**src/rtl/seq_restoring_divider.sv**
```systemverilog
// seq_restoring_divider: 8-bit / 4-bit unsigned restoring divider,
// one quotient bit per clock. Optional DIV_SELFCHECK_EN adds a result check.
module seq_restoring_divider (
  input  logic       clk,
  input  logic       rst,
  input  logic       start,
  input  logic [7:0] dividend,
  input  logic [3:0] divisor,
  output logic       busy,
  output logic       done,
  output logic [7:0] quotient,
  output logic [3:0] remainder,
  output logic       div_by_zero,
  output logic       check_err
);

  typedef enum logic [1:0] {IDLE, RUN, DONE} state_t;

  state_t     state;
  logic [7:0] d_q;
  logic [7:0] q_q;
  logic [3:0] v_q;
  logic [4:0] r_q;
  logic [2:0] cnt_q;

  logic [4:0] r_sh;
  logic [4:0] r_nx;
  logic [7:0] q_nx;
  logic       q_bit;
  logic       accept;
  logic       complete;

  // One restoring step plus the accept/complete strobes
  always_comb begin
    r_sh     = {r_q[3:0], d_q[7]};
    q_bit    = (r_sh >= {1'b0, v_q});
    r_nx     = q_bit ? (r_sh - {1'b0, v_q}) : r_sh;
    q_nx     = {q_q[6:0], q_bit};
    accept   = start && (state != RUN);
    complete = (state == RUN) &&
               ((v_q == 4'd0) || (cnt_q == 3'd7));
  end

  // Control FSM, datapath registers and registered outputs
  always_ff @(posedge clk) begin
    if (rst) begin
      state       <= IDLE;
      d_q         <= 8'h00;
      q_q         <= 8'h00;
      v_q         <= 4'h0;
      r_q         <= 5'h00;
      cnt_q       <= 3'd0;
      busy        <= 1'b0;
      done        <= 1'b0;
      quotient    <= 8'h00;
      remainder   <= 4'h0;
      div_by_zero <= 1'b0;
    end else begin
      done <= 1'b0;
      unique case (state)
        IDLE, DONE: begin
          if (accept) begin
            d_q   <= dividend;
            v_q   <= divisor;
            r_q   <= 5'h00;
            q_q   <= 8'h00;
            cnt_q <= 3'd0;
            busy  <= 1'b1;
            state <= RUN;
          end else begin
            state <= IDLE;
          end
        end
        RUN: begin
          if (v_q == 4'd0) begin
            // zero divisor: skip the iterations, report saturated result
            quotient    <= 8'hFF;
            remainder   <= 4'h0;
            div_by_zero <= 1'b1;
          end else begin
            d_q   <= {d_q[6:0], 1'b0};
            r_q   <= r_nx;
            q_q   <= q_nx;
            cnt_q <= cnt_q + 3'd1;
            if (complete) begin
              quotient    <= q_nx;
              remainder   <= r_nx[3:0];
              div_by_zero <= 1'b0;
            end
          end
          if (complete) begin
            done  <= 1'b1;
            busy  <= 1'b0;
            state <= DONE;
          end
        end
        default: state <= IDLE;
      endcase
    end
  end

`ifdef DIV_SELFCHECK_EN
  logic [7:0]  a_q;
  logic [11:0] chk_sum;
  logic        chk_bad;

  // Recombine the result being written and compare to the operand
  always_comb begin
    chk_sum = ({4'h0, q_nx} * {8'h00, v_q}) + {8'h00, r_nx[3:0]};
    chk_bad = (chk_sum != {4'h0, a_q});
  end

  // Keep the original dividend and register the check on completion
  always_ff @(posedge clk) begin
    if (rst) begin
      a_q       <= 8'h00;
      check_err <= 1'b0;
    end else begin
      if (accept) a_q <= dividend;
      if (complete) check_err <= (v_q == 4'd0) ? 1'b0 : chk_bad;
    end
  end
`else
  assign check_err = 1'b0;
`endif

endmodule

```
**config.mk**
```make
export PLATFORM = asap7
export DESIGN_NAME = seq_restoring_divider
export DESIGN_NICKNAME = d
export VERILOG_FILES = /design/src/rtl/seq_restoring_divider.sv
export SDC_FILE = /design/constraint.sdc
export NUM_CORES = 1
export LEC_CHECK = 0
export CAP_MARGIN = 20
export CORE_UTILIZATION = 60
export CORNER = TC
export CTS_CLUSTER_SIZE = 28
export DETAILED_ROUTE_END_ITERATION = 7
export DONT_BUFFER_PORTS = 1
export PLACE_DENSITY = 0.89
export SLEW_MARGIN = 30
export SYNTH_ARGS = -nofsm -noshare
export SYNTH_HDL_FRONTEND = slang
export SYNTH_SLANG_ARGS = --single-unit
```
**constraint.sdc**
```tcl
# times in ps, capacitances in fF
create_clock -name clk -period 360 [get_ports clk]
set_input_delay 72 -clock clk [delete_from_list [all_inputs] [get_ports clk]]
set_output_delay 72 -clock clk [all_outputs]
set_load 1 [all_outputs]
```
==> summary.txt, run 1 <==
Worst setup path
  • CP required: 413 ps
  • CP Max Fanout: 19
  • Critical Path AT: 345 ps
  • WS Path Type: reg2reg
  • Crit-path slowest cell: DFFHQNx1
  • Crit start category: flip-flop
  • Endpoint type of the worst setup path: flip-flop
  • Crit path largest cell delay: 72 ps
  • Worst path cell trace: AND4x2 > OR3x1 > BUFx3 > NOR2x1 > OA211x2 > AO21x1 > AO21x2

Flow run
  • Max cap viols: 0

Finish
  • Fill cells: 262
  • Layout cell share with drive strength beyond 1: between 20% and 30%
  • Antenna diodes: 0
  • Fin area: 31.6 um2
  • Final #Nets: 240
  • P&R area growth vs syn: 4.19%

CTS
  • Post-CTS setup repair buffer count: 0
  • CTS tree: done
  • CTS Hold Buffers Added: 0
  • Resize count post-CTS: 0
  • CTS max path bufs: 2
  • Max H-tree Level: 2
  • CTS Buf Count: 5
  • Worst-Skew Late Latency: 54 ps
  • Root Driver: BUFx2
  • Clock sink count: 43
  • Clk pin slew, worst setup/hold paths: 41 ps

Route
  • Drt initial violations: 45
  • WL/cell: 1.72 um
  • Via density per instance: 6.84
  • ANT nets after route: 0
  • Via count: 1895
  • WL final: 476 um
  • M4 routed WL: 48 um
  • DRC viols: 0
  • M2 wire length: 181 um
  • Routed wl M3: approximately 220 um
  • DR pass1 iterations: 3

Global routing
  • Largest net degree at the start of global routing: 24
  • GRT overflow: 0
  • Total Routing Usage GR: roughly 7.5%
  • First-pass GRT wire length: 773 um
  • Vias in the first global route: between 1500 and 2000

Timing
  • Setup TNS Final: 0 ps
  • Max-slew violation count: 0
  • Worst setup margin: 67.6 ps
  • Setup-failing EPs final: 0
  • Final period util: 81.2%
  • Relative slew slack: between 60 and 70%
  • Skew final: 5.28 ps
  • F_max: roughly 3.4 GHz
  • RSZ-0062 raised after global routing: no
  • Fin. Hold Viols: 0
  • Slew @ Worst Pin: 125 ps
  • Final worst path period need: around 290 ps
  • Hold WS: 7.63 ps

Power and ir drop
  • Tot Pwr: 281 uW
  • Max VDD drop: roughly 2.3 mV
  • Power Density: 8920 nW/um2
  • Internal power: 197 uW
  • LEAKAGE: 0.0256 uW
  • Switching Power: 84.1 uW
  • Clk pwr share: 24.8%
  • Comb power frac: a little under a fifth
  • Part of the power in registers: between 50% and 60%
  • Switching portion of total power: roughly 30%

Place
  • Dpl ws: 74.6 ps
  • Post-DP Area: 30.9 um2
  • Gpl congestion: 0.496
  • IO Port Bufs: 0
  • Final HPWL DP: 350 um

Die
  • Rows: 26
  • Die X: 9.10 um
  • Starting Density: 61.0%
  • # IOs: 31
  • Full die area: 82.9 um2
  • Core Area: 49.7 um2
  • Die extent in y: between 9 and 10 um

Synth
  • Yosys reg bits: between 40 and 50
  • Post-Synthesis Cell Area: approximately 30 um2
  • Post-synth net total: 244
  • Syn avg cell area: about 0.13 um2
  • Cells after synthesis: 228
  • Sequential share of the synthesized area: 41.4%
  • Synth cell types: 33
  • Synth warn: 1

Status
  • Status: complete, no violations

Hold path
  • Hold crit path type: in2reg
stage by stage:
step / instances / utilization [%]
after floorplan: 228 / -
after CTS: 277 / 63.5
after global placement: 269 / 62.2
after detailed placement: 269 / 62.2
final: 277 / 63.5
after global routing: 277 / 63.5
synthesized netlist by cell type:
| cell | instances | area (um2) |
|---|---|---|
| OR4x2 | 1 | 0.117 |
| AND3x1 | 5 | 0.437 |
| OR4x1 | 4 | 0.408 |
| AND2x2 | 7 | 0.612 |
| AND4x2 | 1 | 0.117 |
| AOI21x1 | 4 | 0.467 |
| AO21x1 | 12 | 1.05 |
| AO21x2 | 1 | 0.102 |
| FAx1 | 1 | 0.204 |
| AOI211x1 | 8 | 1.40 |
| AO211x2 | 1 | 0.233 |
| TIELOx1 | 1 | 0.0437 |
| BUFx3 | 3 | 0.262 |
| OR2x2 | 8 | 0.700 |
| OR5x1 | 2 | 0.233 |
| NOR2x1 | 12 | 1.05 |
| OA21x2 | 9 | 0.919 |
| BUFx6f | 1 | 0.146 |
| NAND3x1 | 1 | 0.160 |
| BUFx2 | 8 | 0.583 |
| AND4x1 | 1 | 0.102 |
| OR3x1 | 10 | 0.875 |
| XOR2x2 | 1 | 0.160 |
| INVx2 | 1 | 0.0583 |
| INVx1 | 28 | 1.22 |
| AO32x1 | 2 | 0.233 |
| NAND2x1 | 17 | 1.49 |
| XNOR2x2 | 1 | 0.160 |
| NOR3x1 | 2 | 0.321 |
| DFFHQNx1 | 43 | 12.5 |
| OAI21x1 | 10 | 1.17 |
| OAI22x1 | 5 | 0.729 |
| OA211x2 | 17 | 1.98 |
registers in the layout, summed over array words and instances (netlist names):
name / cells
busy: 1
cnt_q: 3
d_q: 8
div_by_zero: 1
done: 1
q_q: 7
quotient: 8
r_q: 4
remainder: 4
state: 2
v_q: 4
cell usage in the layout (no fill, tap or decap):
cell type	n
DFFHQNx1	43
OR4x2	1
FAx1	1
INVx2	1
OR2x2	8
OR3x1	10
AND4x2	1
BUFx2	6
AO21x2	1
AO211x2	1
XNOR2x2	1
AO21x1	12
OA211x2	17
AND3x1	5
INVx1	28
BUFx4f	1
OR4x1	4
BUFx3	1
OA21x2	9
NAND2x1	17
TIELOx1	1
AOI211x1	8
AND2x2	7
NOR2x1	12
OAI22x1	5
AOI21x1	4
NOR3x1	2
AND4x1	1
AO32x1	2
INVx5	1
NAND3x1	1
OAI21x1	10
XOR2x2	1
OR5x1	2
power groups by stage:
stage / combinational, uW / clock [uW] / sequential, uW
detailed placement: 52.4 / 0 / 166
global route: 55.2 / 73.5 / 160
global placement: 52.1 / 0 / 165
finish: 52.6 / 69.8 / 159
floorplan: 52.5 / 0 / 164
CTS: 52.7 / 69.9 / 159
logic make-up (layout without fill, tap and decap cells):
family	count (synthesis)	after routing	synth area share, %
AO/OA/AOI/OAI	69	69	27.3
XOR/XNOR	2	2	1.06
adder cells (fa/ha/maj)	1	1	0.674
buffers and inverters	41	38	7.51
flip-flops	43	43	41.4
other	1	1	0.144
AND/OR/NAND/NOR	71	71	21.9
worst paths after layout:
kind / start / end / slack [ps] / cells after the start
worst min-delay path: rst / r_q[3] / 8 / 1
worst min register to register: quotient[3] / quotient[3] / 49 / 1
worst max-delay path: v_q[2] / r_q[2] / 68 / 7
worst max register to register: v_q[2] / r_q[2] / 68 / 7
per-layer routing:
layer	track usage [%]	share of wire [%]	vias up
M7	0	0	-
M5	3.17	5.3	0
M1	-	-	772
M3	14.0	46	106
M6	0	0	0
M4	2.98	10	21
M2	16.6	38	996
area by class of cell:
class,count,area (um2),area share (%)
repair buffers,1,0.0875,0.277
inverters,29,1.28,4.07
flip-flops and latches,43,12.5,39.7
clock inverters,1,0.102,0.323
well taps,52,1.52,4.81
tie cells,1,0.0437,0.139
multi-input cells,143,15.4,48.9
clock buffers,7,0.554,1.76
critical path, delay by kind of cell (launching register included):
family | cells | cell delay [ps]
AOI/OAI and AO/OA | 3 | 90
buffers and inverters | 1 | 37
and+or+nand+nor | 3 | 91
DFF | 1 | 72
(Power assumes the default switching activity.)
==> inputs of run 2 (changes only) <==
--- a/config.mk
+++ b/config.mk
@@ -5,13 +5,14 @@
 export SDC_FILE = /design/constraint.sdc
 export NUM_CORES = 1
 export LEC_CHECK = 0
+export ABC_AREA = 1
 export CAP_MARGIN = 20
-export CORE_UTILIZATION = 60
+export CORE_UTILIZATION = 56
 export CORNER = TC
 export CTS_CLUSTER_SIZE = 28
 export DETAILED_ROUTE_END_ITERATION = 7
 export DONT_BUFFER_PORTS = 1
-export PLACE_DENSITY = 0.89
+export PLACE_DENSITY = 0.88
 export SLEW_MARGIN = 30
 export SYNTH_ARGS = -nofsm -noshare
 export SYNTH_HDL_FRONTEND = slang
==> constraint.sdc (replaced) <==
# times in ps, capacitances in fF
create_clock -name clk -period 250 [get_ports clk]
set_input_delay 50 -clock clk [delete_from_list [all_inputs] [get_ports clk]]
set_output_delay 50 -clock clk [all_outputs]
set_load 1 [all_outputs]
==> run 2 against run 1 <==
First-iteration DRC count shrank 29%. Wire length shrank 0.21%. Power increased by 58%. Critical path type unchanged. Critical endpoint is now remainder[0]. Largest cell class unchanged. Largest power group unchanged. Highest routed layer unchanged.
==> summary.txt, run 2 <==
Route
  • WL final: 475 um
  • DR pass1 iterations: 3
  • M4 routed WL: 49 um
  • Via count: roughly 1900
  • Via density per instance: approximately 6.0
  • WL/cell: 1.49 um
  • M2 wire length: 192 um
  • DRC viols: 0
  • Drt initial violations: 32
  • ANT nets after route: 0
  • Routed wl M3: 220 um

Timing
  • Max-slew violation count: 0
  • Final period util: between 90% and 100%
  • Fin. Hold Viols: 0
  • Relative slew slack: 63.7%
  • Final worst path period need: 245 ps
  • Setup TNS Final: 0 ps
  • Setup-failing EPs final: 0
  • Slew @ Worst Pin: approximately 120 ps
  • RSZ-0062 raised after global routing: yes
  • F_max: 4.08 GHz
  • Skew final: 6.01 ps

Worst setup path
  • Endpoint type of the worst setup path: flip-flop
  • WS Path Type: reg2reg
  • Worst path cell trace: AND4x2 > BUFx6f > INVx4 > AOI21x1 > NOR2x2 > NAND2x1 > OAI21x1
  • Worst setup path start: v_q[1]
  • CP bufs+invs: 2
  • CP required: 304 ps
  • Critical Path AT: 300 ps
  • Critical Path Stages: 7
  • Crit path largest cell delay: 71 ps
  • Worst R2R Path Depth: 7
  • Delay-heaviest family, CP: simple AND/OR/NAND/NOR gates
  • Crit start category: flip-flop
  • RR Startpoint: v_q[1]
  • Crit-path slowest cell: DFFHQNx2
  • CP Max Fanout: 13

Synth
  • Yosys reg bits: 43
  • Top_reg_cell synth: DFFHQNx1
  • Synth warn: 1
  • Ys async rst share: 0%
  • Post-Synthesis Cell Area: 29.9 um2
  • Count leader, synth: DFFHQNx1
  • Synth cell types: 27
  • Syn avg cell area: 0.128 um2
  • Synth top cells by count: DFFHQNx1 (43), INVx1 (32), NAND2x1 (27), AOI21x1 (20), AND2x2 (18)
  • Synth area leader: DFFHQNx1
  • Post-synth net total: 249
  • Sequential share of the synthesized area: 41.9%
  • Top cells by area, synth: DFFHQNx1 (42%), NAND2x1 (7.9%), AOI21x1 (7.8%)
  • Post-synth top area share: 41.9%
  • Cells after synthesis: 233

Hold path
  • Worst hold path startpoint: dividend[0]
  • Hold crit path type: in2reg
  • Hold depth: 2

Place
  • Final HPWL DP: 342 um
  • IO Port Bufs: 0
  • Gpl congestion: 0.496

Die
  • Starting Density: approximately 59%
  • Die X: about 9.3 um
  • # IOs: 31
  • Full die area: 86.6 um2
  • Rows: 26
  • Core Area: between 50 and 60 um2
  • Die extent in y: 9.31 um

Power and ir drop
  • Power Density: 12900 nW/um2
  • Max VDD drop: 2.84 mV
  • LEAKAGE: slightly above 0.03 uW
  • Tot Pwr: roughly 450 uW

Global routing
  • Total Routing Usage GR: approximately 7%
  • First-pass GRT wire length: roughly 780 um
  • Largest net degree at the start of global routing: 16
  • Vias in the first global route: 1799
  • GRT overflow: 0

Status
  • Status: complete, no violations

CTS
  • Worst-Skew Late Latency: 56 ps
  • Root Driver: BUFx2
  • Clk pin slew, worst setup/hold paths: 40 ps
  • CTS tree: done
  • CTS max path bufs: 2
  • Max H-tree Level: 2
  • CTS Buf Count: 5
  • Clock sink count: 43

Finish
  • Final #Nets: 282
  • Most frequent cells in the layout: DFFHQNx1 (42), INVx1 (32), NAND2x1 (27)
  • Leading cell type in the layout, fill and taps excluded: DFFHQNx1
  • P&R area growth vs syn: 15.4%
  • Top flop regs: d_q: 8 flops, quotient: 8 flops, q_q: 7 flops
  • Antenna diodes: 0
  • Layout cell share with drive strength beyond 1: 36.3%

Flow run
  • Max cap viols: 0
run 2: final timing paths:
check / to / slack (ps)
max reg2reg: remainder[0] / 5
min: d_q[0] / 7
min reg2reg: quotient[5] / 63
max: remainder[0] / 5
run 2: what timing repair did:
action	in CTS	in global routing
pin swaps	2	5
resized for setup	0	2
setup buffers	7	6
hold buffers	5	1
setup endpoints to repair	4	18
hold endpoints to repair	15	1
run 2: logic make-up (layout without fill, tap and decap cells):
| group | after synthesis | after routing | share of synthesized area (%) |
|---|---|---|---|
| compound gates | 73 | 73 | 26.8 |
| xor+xnor | 4 | 4 | 2.15 |
| fa+ha+maj | 1 | 1 | 0.683 |
| buf+inv | 46 | 80 | 8.58 |
| flops | 43 | 43 | 41.9 |
| other cells | 1 | 1 | 0.146 |
| simple gates | 65 | 65 | 19.7 |
run 2: report_power, final:
part           switching [uW]  leakage, uW  internal [uW]
Sequential               6.82      0.00960            220
Combinational            65.7       0.0204           58.7
Clock                    65.9     0.000563           27.7
Total                     138       0.0306            307
run 2: per-stage QoR:
stage | setup slack [ps] | hold WS [ps] | cell area [um2] | cells | utilization [%]
3_3_place_gp | -1.41 | 47.6 | 32.1 | 292 | 63.3
2_1_floorplan | 0.182 | 53.3 | 29.9 | 233 | -
3_5_place_dp | -3.59 | 47.8 | 32.1 | 292 | 63.3
5_1_grt | -2.77 | 4.73 | 34.5 | 319 | 67.9
6_report | 4.87 | 7.49 | 34.5 | 319 | 67.9
4_1_cts | 4.14 | 1.70 | 33.8 | 312 | 66.6
run 2: final cells by class:
class                           count  area (um2)
Tie cell                            1      0.0437
Timing Repair Buffer               35        3.21
Fill cell                         249        16.3
Sequential cell                    43        12.6
Clock inverter                      2       0.146
Tap cell                           52        1.52
Multi-Input combinational cell    143        14.8
Clock buffer                        6       0.437
Inverter                           37        1.78
run 2: metal layers:
metal	global-route usage [%]	vias to the layer above	part of all wire (%)
M7	0	-	0
M6	0	0	0
M5	1.81	0	2.5
M4	3.14	13	10
M3	13.7	89	46
M2	15.1	1018	40
M1	-	801	-
==> inputs of run 3 (changes only) <==
--- a/config.mk
+++ b/config.mk
@@ -7,6 +7,7 @@
 export LEC_CHECK = 0
 export ABC_AREA = 1
 export CAP_MARGIN = 20
+export CORE_ASPECT_RATIO = 1.4
 export CORE_UTILIZATION = 56
 export CORNER = TC
 export CTS_CLUSTER_SIZE = 28
==> run 3 against run 2 <==
Fmax up 0.17%. Register-to-register slack about the same. First-iteration DRC count is 28% higher. Clock power rose by 18%. Non-clock buffer count decreased by 6. Critical path depth shrank 1. Sequential cell count unchanged. Hold slack got worse by 0.26 ps.
==> summary.txt, run 3 (same netlist as run 2, synthesis figures left out) <==
Finish
  • Antenna diodes: 0
  • Core Util, Final: 67.7%
  • Final #Nets: around 280
  • Layout cell share with drive strength beyond 1: 35.5%
  • P&R area growth vs syn: 15.6%
  • Fin area: 34.6 um2
  • Top flop regs: d_q: 8 flops, quotient: 8 flops, q_q: 7 flops
  • Leading cell type in the layout, fill and taps excluded: DFFHQNx1
  • Most frequent cells in the layout: DFFHQNx1 (42), INVx1 (32), NAND2x1 (26)
  • Fill cells: around 260

Die
  • Core Area: a little over 50 um2
  • # IOs: 31
  • Die extent in y: between 10 and 15 um
  • Full die area: 87.0 um2
  • Die X: 8.18 um
  • Starting Density: 58.6%
  • Rows: 31

Global routing
  • Total Routing Usage GR: 7.03%
  • GRT overflow: 0
  • First-pass GRT wire length: 790 um
  • Largest net degree at the start of global routing: 16
  • Vias in the first global route: 1802

Timing
  • Skew final: around 5.4 ps
  • Final worst path period need: 245 ps
  • Final period util: 97.9%
  • Fin. Hold Viols: 0
  • Max-slew violation count: 0
  • Slew @ Worst Pin: roughly 80 ps
  • F_max: 4.09 GHz
  • Setup-failing EPs final: 0
  • Relative slew slack: 75.7%
  • RSZ-0062 raised after global routing: yes

Worst setup path
  • WS Path Type: reg2reg
  • Crit-path slowest cell: DFFHQNx2
  • Reg2reg setup slack: 5 ps
  • Crit start category: flip-flop
  • CP bufs+invs: 1
  • Endpoint type of the worst setup path: flip-flop
  • Critical Path AT: a little under 300 ps
  • Delay-heaviest family, CP: simple AND/OR/NAND/NOR gates
  • Crit path largest cell delay: 66 ps
  • Cell repeated most along the worst path: NOR2x1
  • Worst path cell trace: AND4x2 > NOR2x1 > NOR2x1 > BUFx3 > AO21x1 > AND2x2
  • CP Max Fanout: 5
  • CP required: roughly 290 ps

CTS
  • CTS max path bufs: 2
  • CTS Buf Count: 5
  • Clock sink count: 43
  • Clk pin slew, worst setup/hold paths: 41 ps
  • Worst-Skew Late Latency: 55 ps
  • CTS tree: done
  • Max H-tree Level: 2
  • Root Driver: BUFx2

Power and ir drop
  • LEAKAGE: 0.0300 uW
  • Switching Power: around 140 uW
  • Internal power: 316 uW
  • Switching portion of total power: 30.9%
  • Tot Pwr: about 460 uW
  • Clk pwr share: about a quarter
  • Comb power frac: around a quarter
  • Part of the power in registers: 49.7%
  • Max VDD drop: 3.04 mV
  • Power Density: 13200 nW/um2

Route
  • WL/cell: 1.51 um
  • Via count: 1899
  • Drt initial violations: just over 40
  • DR pass1 iterations: 2
  • ANT nets after route: 0
  • WL final: 489 um
  • Via density per instance: roughly 5.9
  • DRC viols: 0

Hold path
  • Hold crit path type: in2reg

Place
  • Gpl congestion: about 0.49
  • Post-DP Area: 32.4 um2
  • Final HPWL DP: 353 um
  • IO Port Bufs: 0

Status
  • Status: complete, no violations

Flow run
  • Max cap viols: 0
==> run 3: cell types whose count changed in the layout (fill, tap and decap cells not counted) <==
cell / change
BUFx3: -5
BUFx10: +1
BUFx2: -1
BUFx6f: -1
INVx3: -1
INVx4: +1
NAND2x1: -1
NAND2x2: +1
NOR2x2: +1
==> run 3: worst reg2reg max path, stage delays in order, from the launching register on <==
cell and delay [ps]:
DFFHQNx2 66, AND4x2 48, NOR2x1 19, NOR2x1 30
BUFx3 31, AO21x1 21, AND2x2 20
==> run 3: power by group through the flow <==
stage	clock network, uW	logic, uW	registers, uW
floorplan	0	89.0	237
global placement	0	107	236
detailed placement	0	108	236
CTS	111	111	227
global route	116	125	227
finish	110	120	227
==> run 3: layer usage <==
layer  wire, um  vias to the layer above  global-route usage [%]
M1            -                      792                       -
M2          180                     1010                    14.7
M3          256                       81                    14.9
M4           37                       16                    2.80
M5           14                        0                    1.85
M6            0                        0                       0
M7            0                        -                       0
==> run 3: area by class of cell <==
cell class                 instances  area (um2)  area share [%]
multi-input combinational        144        15.0            43.5
tie                                1      0.0437           0.127
timing repair buffer              29        2.62            7.59
sequential                        43        12.6            36.3
clock buffer                       6       0.569            1.65
clock inverter                     2       0.175           0.506
inverter                          37        1.76            5.11
tap                               62        1.81            5.23
==> run 3: timing repair <==
item                                   4_1_cts  5_1_grt
setup endpoints to repair                    0       21
setup buffers                                0        7
gates resized for setup                      0        6
endpoints found under the hold margin       15        0
hold buffers                                 6        0
==> run 3: path summary, 6_finish.rpt <==
kind | from | end | cells past startpoint
setup / recovery | v_q[1] | q_q[1] | 6
hold / removal | dividend[0] | d_q[0] | 2
setup reg to reg | v_q[1] | q_q[1] | 6
hold reg to reg | q_q[4] | quotient[5] | 2
==> run 3: per-stage QoR <==
stage	TNS, ps	std cells	setup WS (ps)	hold slack (ps)
2_1_floorplan	0	233	0.182	53.3
3_3_place_gp	0	302	7.21	46.5
3_5_place_dp	0	302	4.79	46.6
4_1_cts	0	316	0.643	6.61
5_1_grt	-7.14	324	-1.92	4.76
6_report	0	324	5.29	7.23
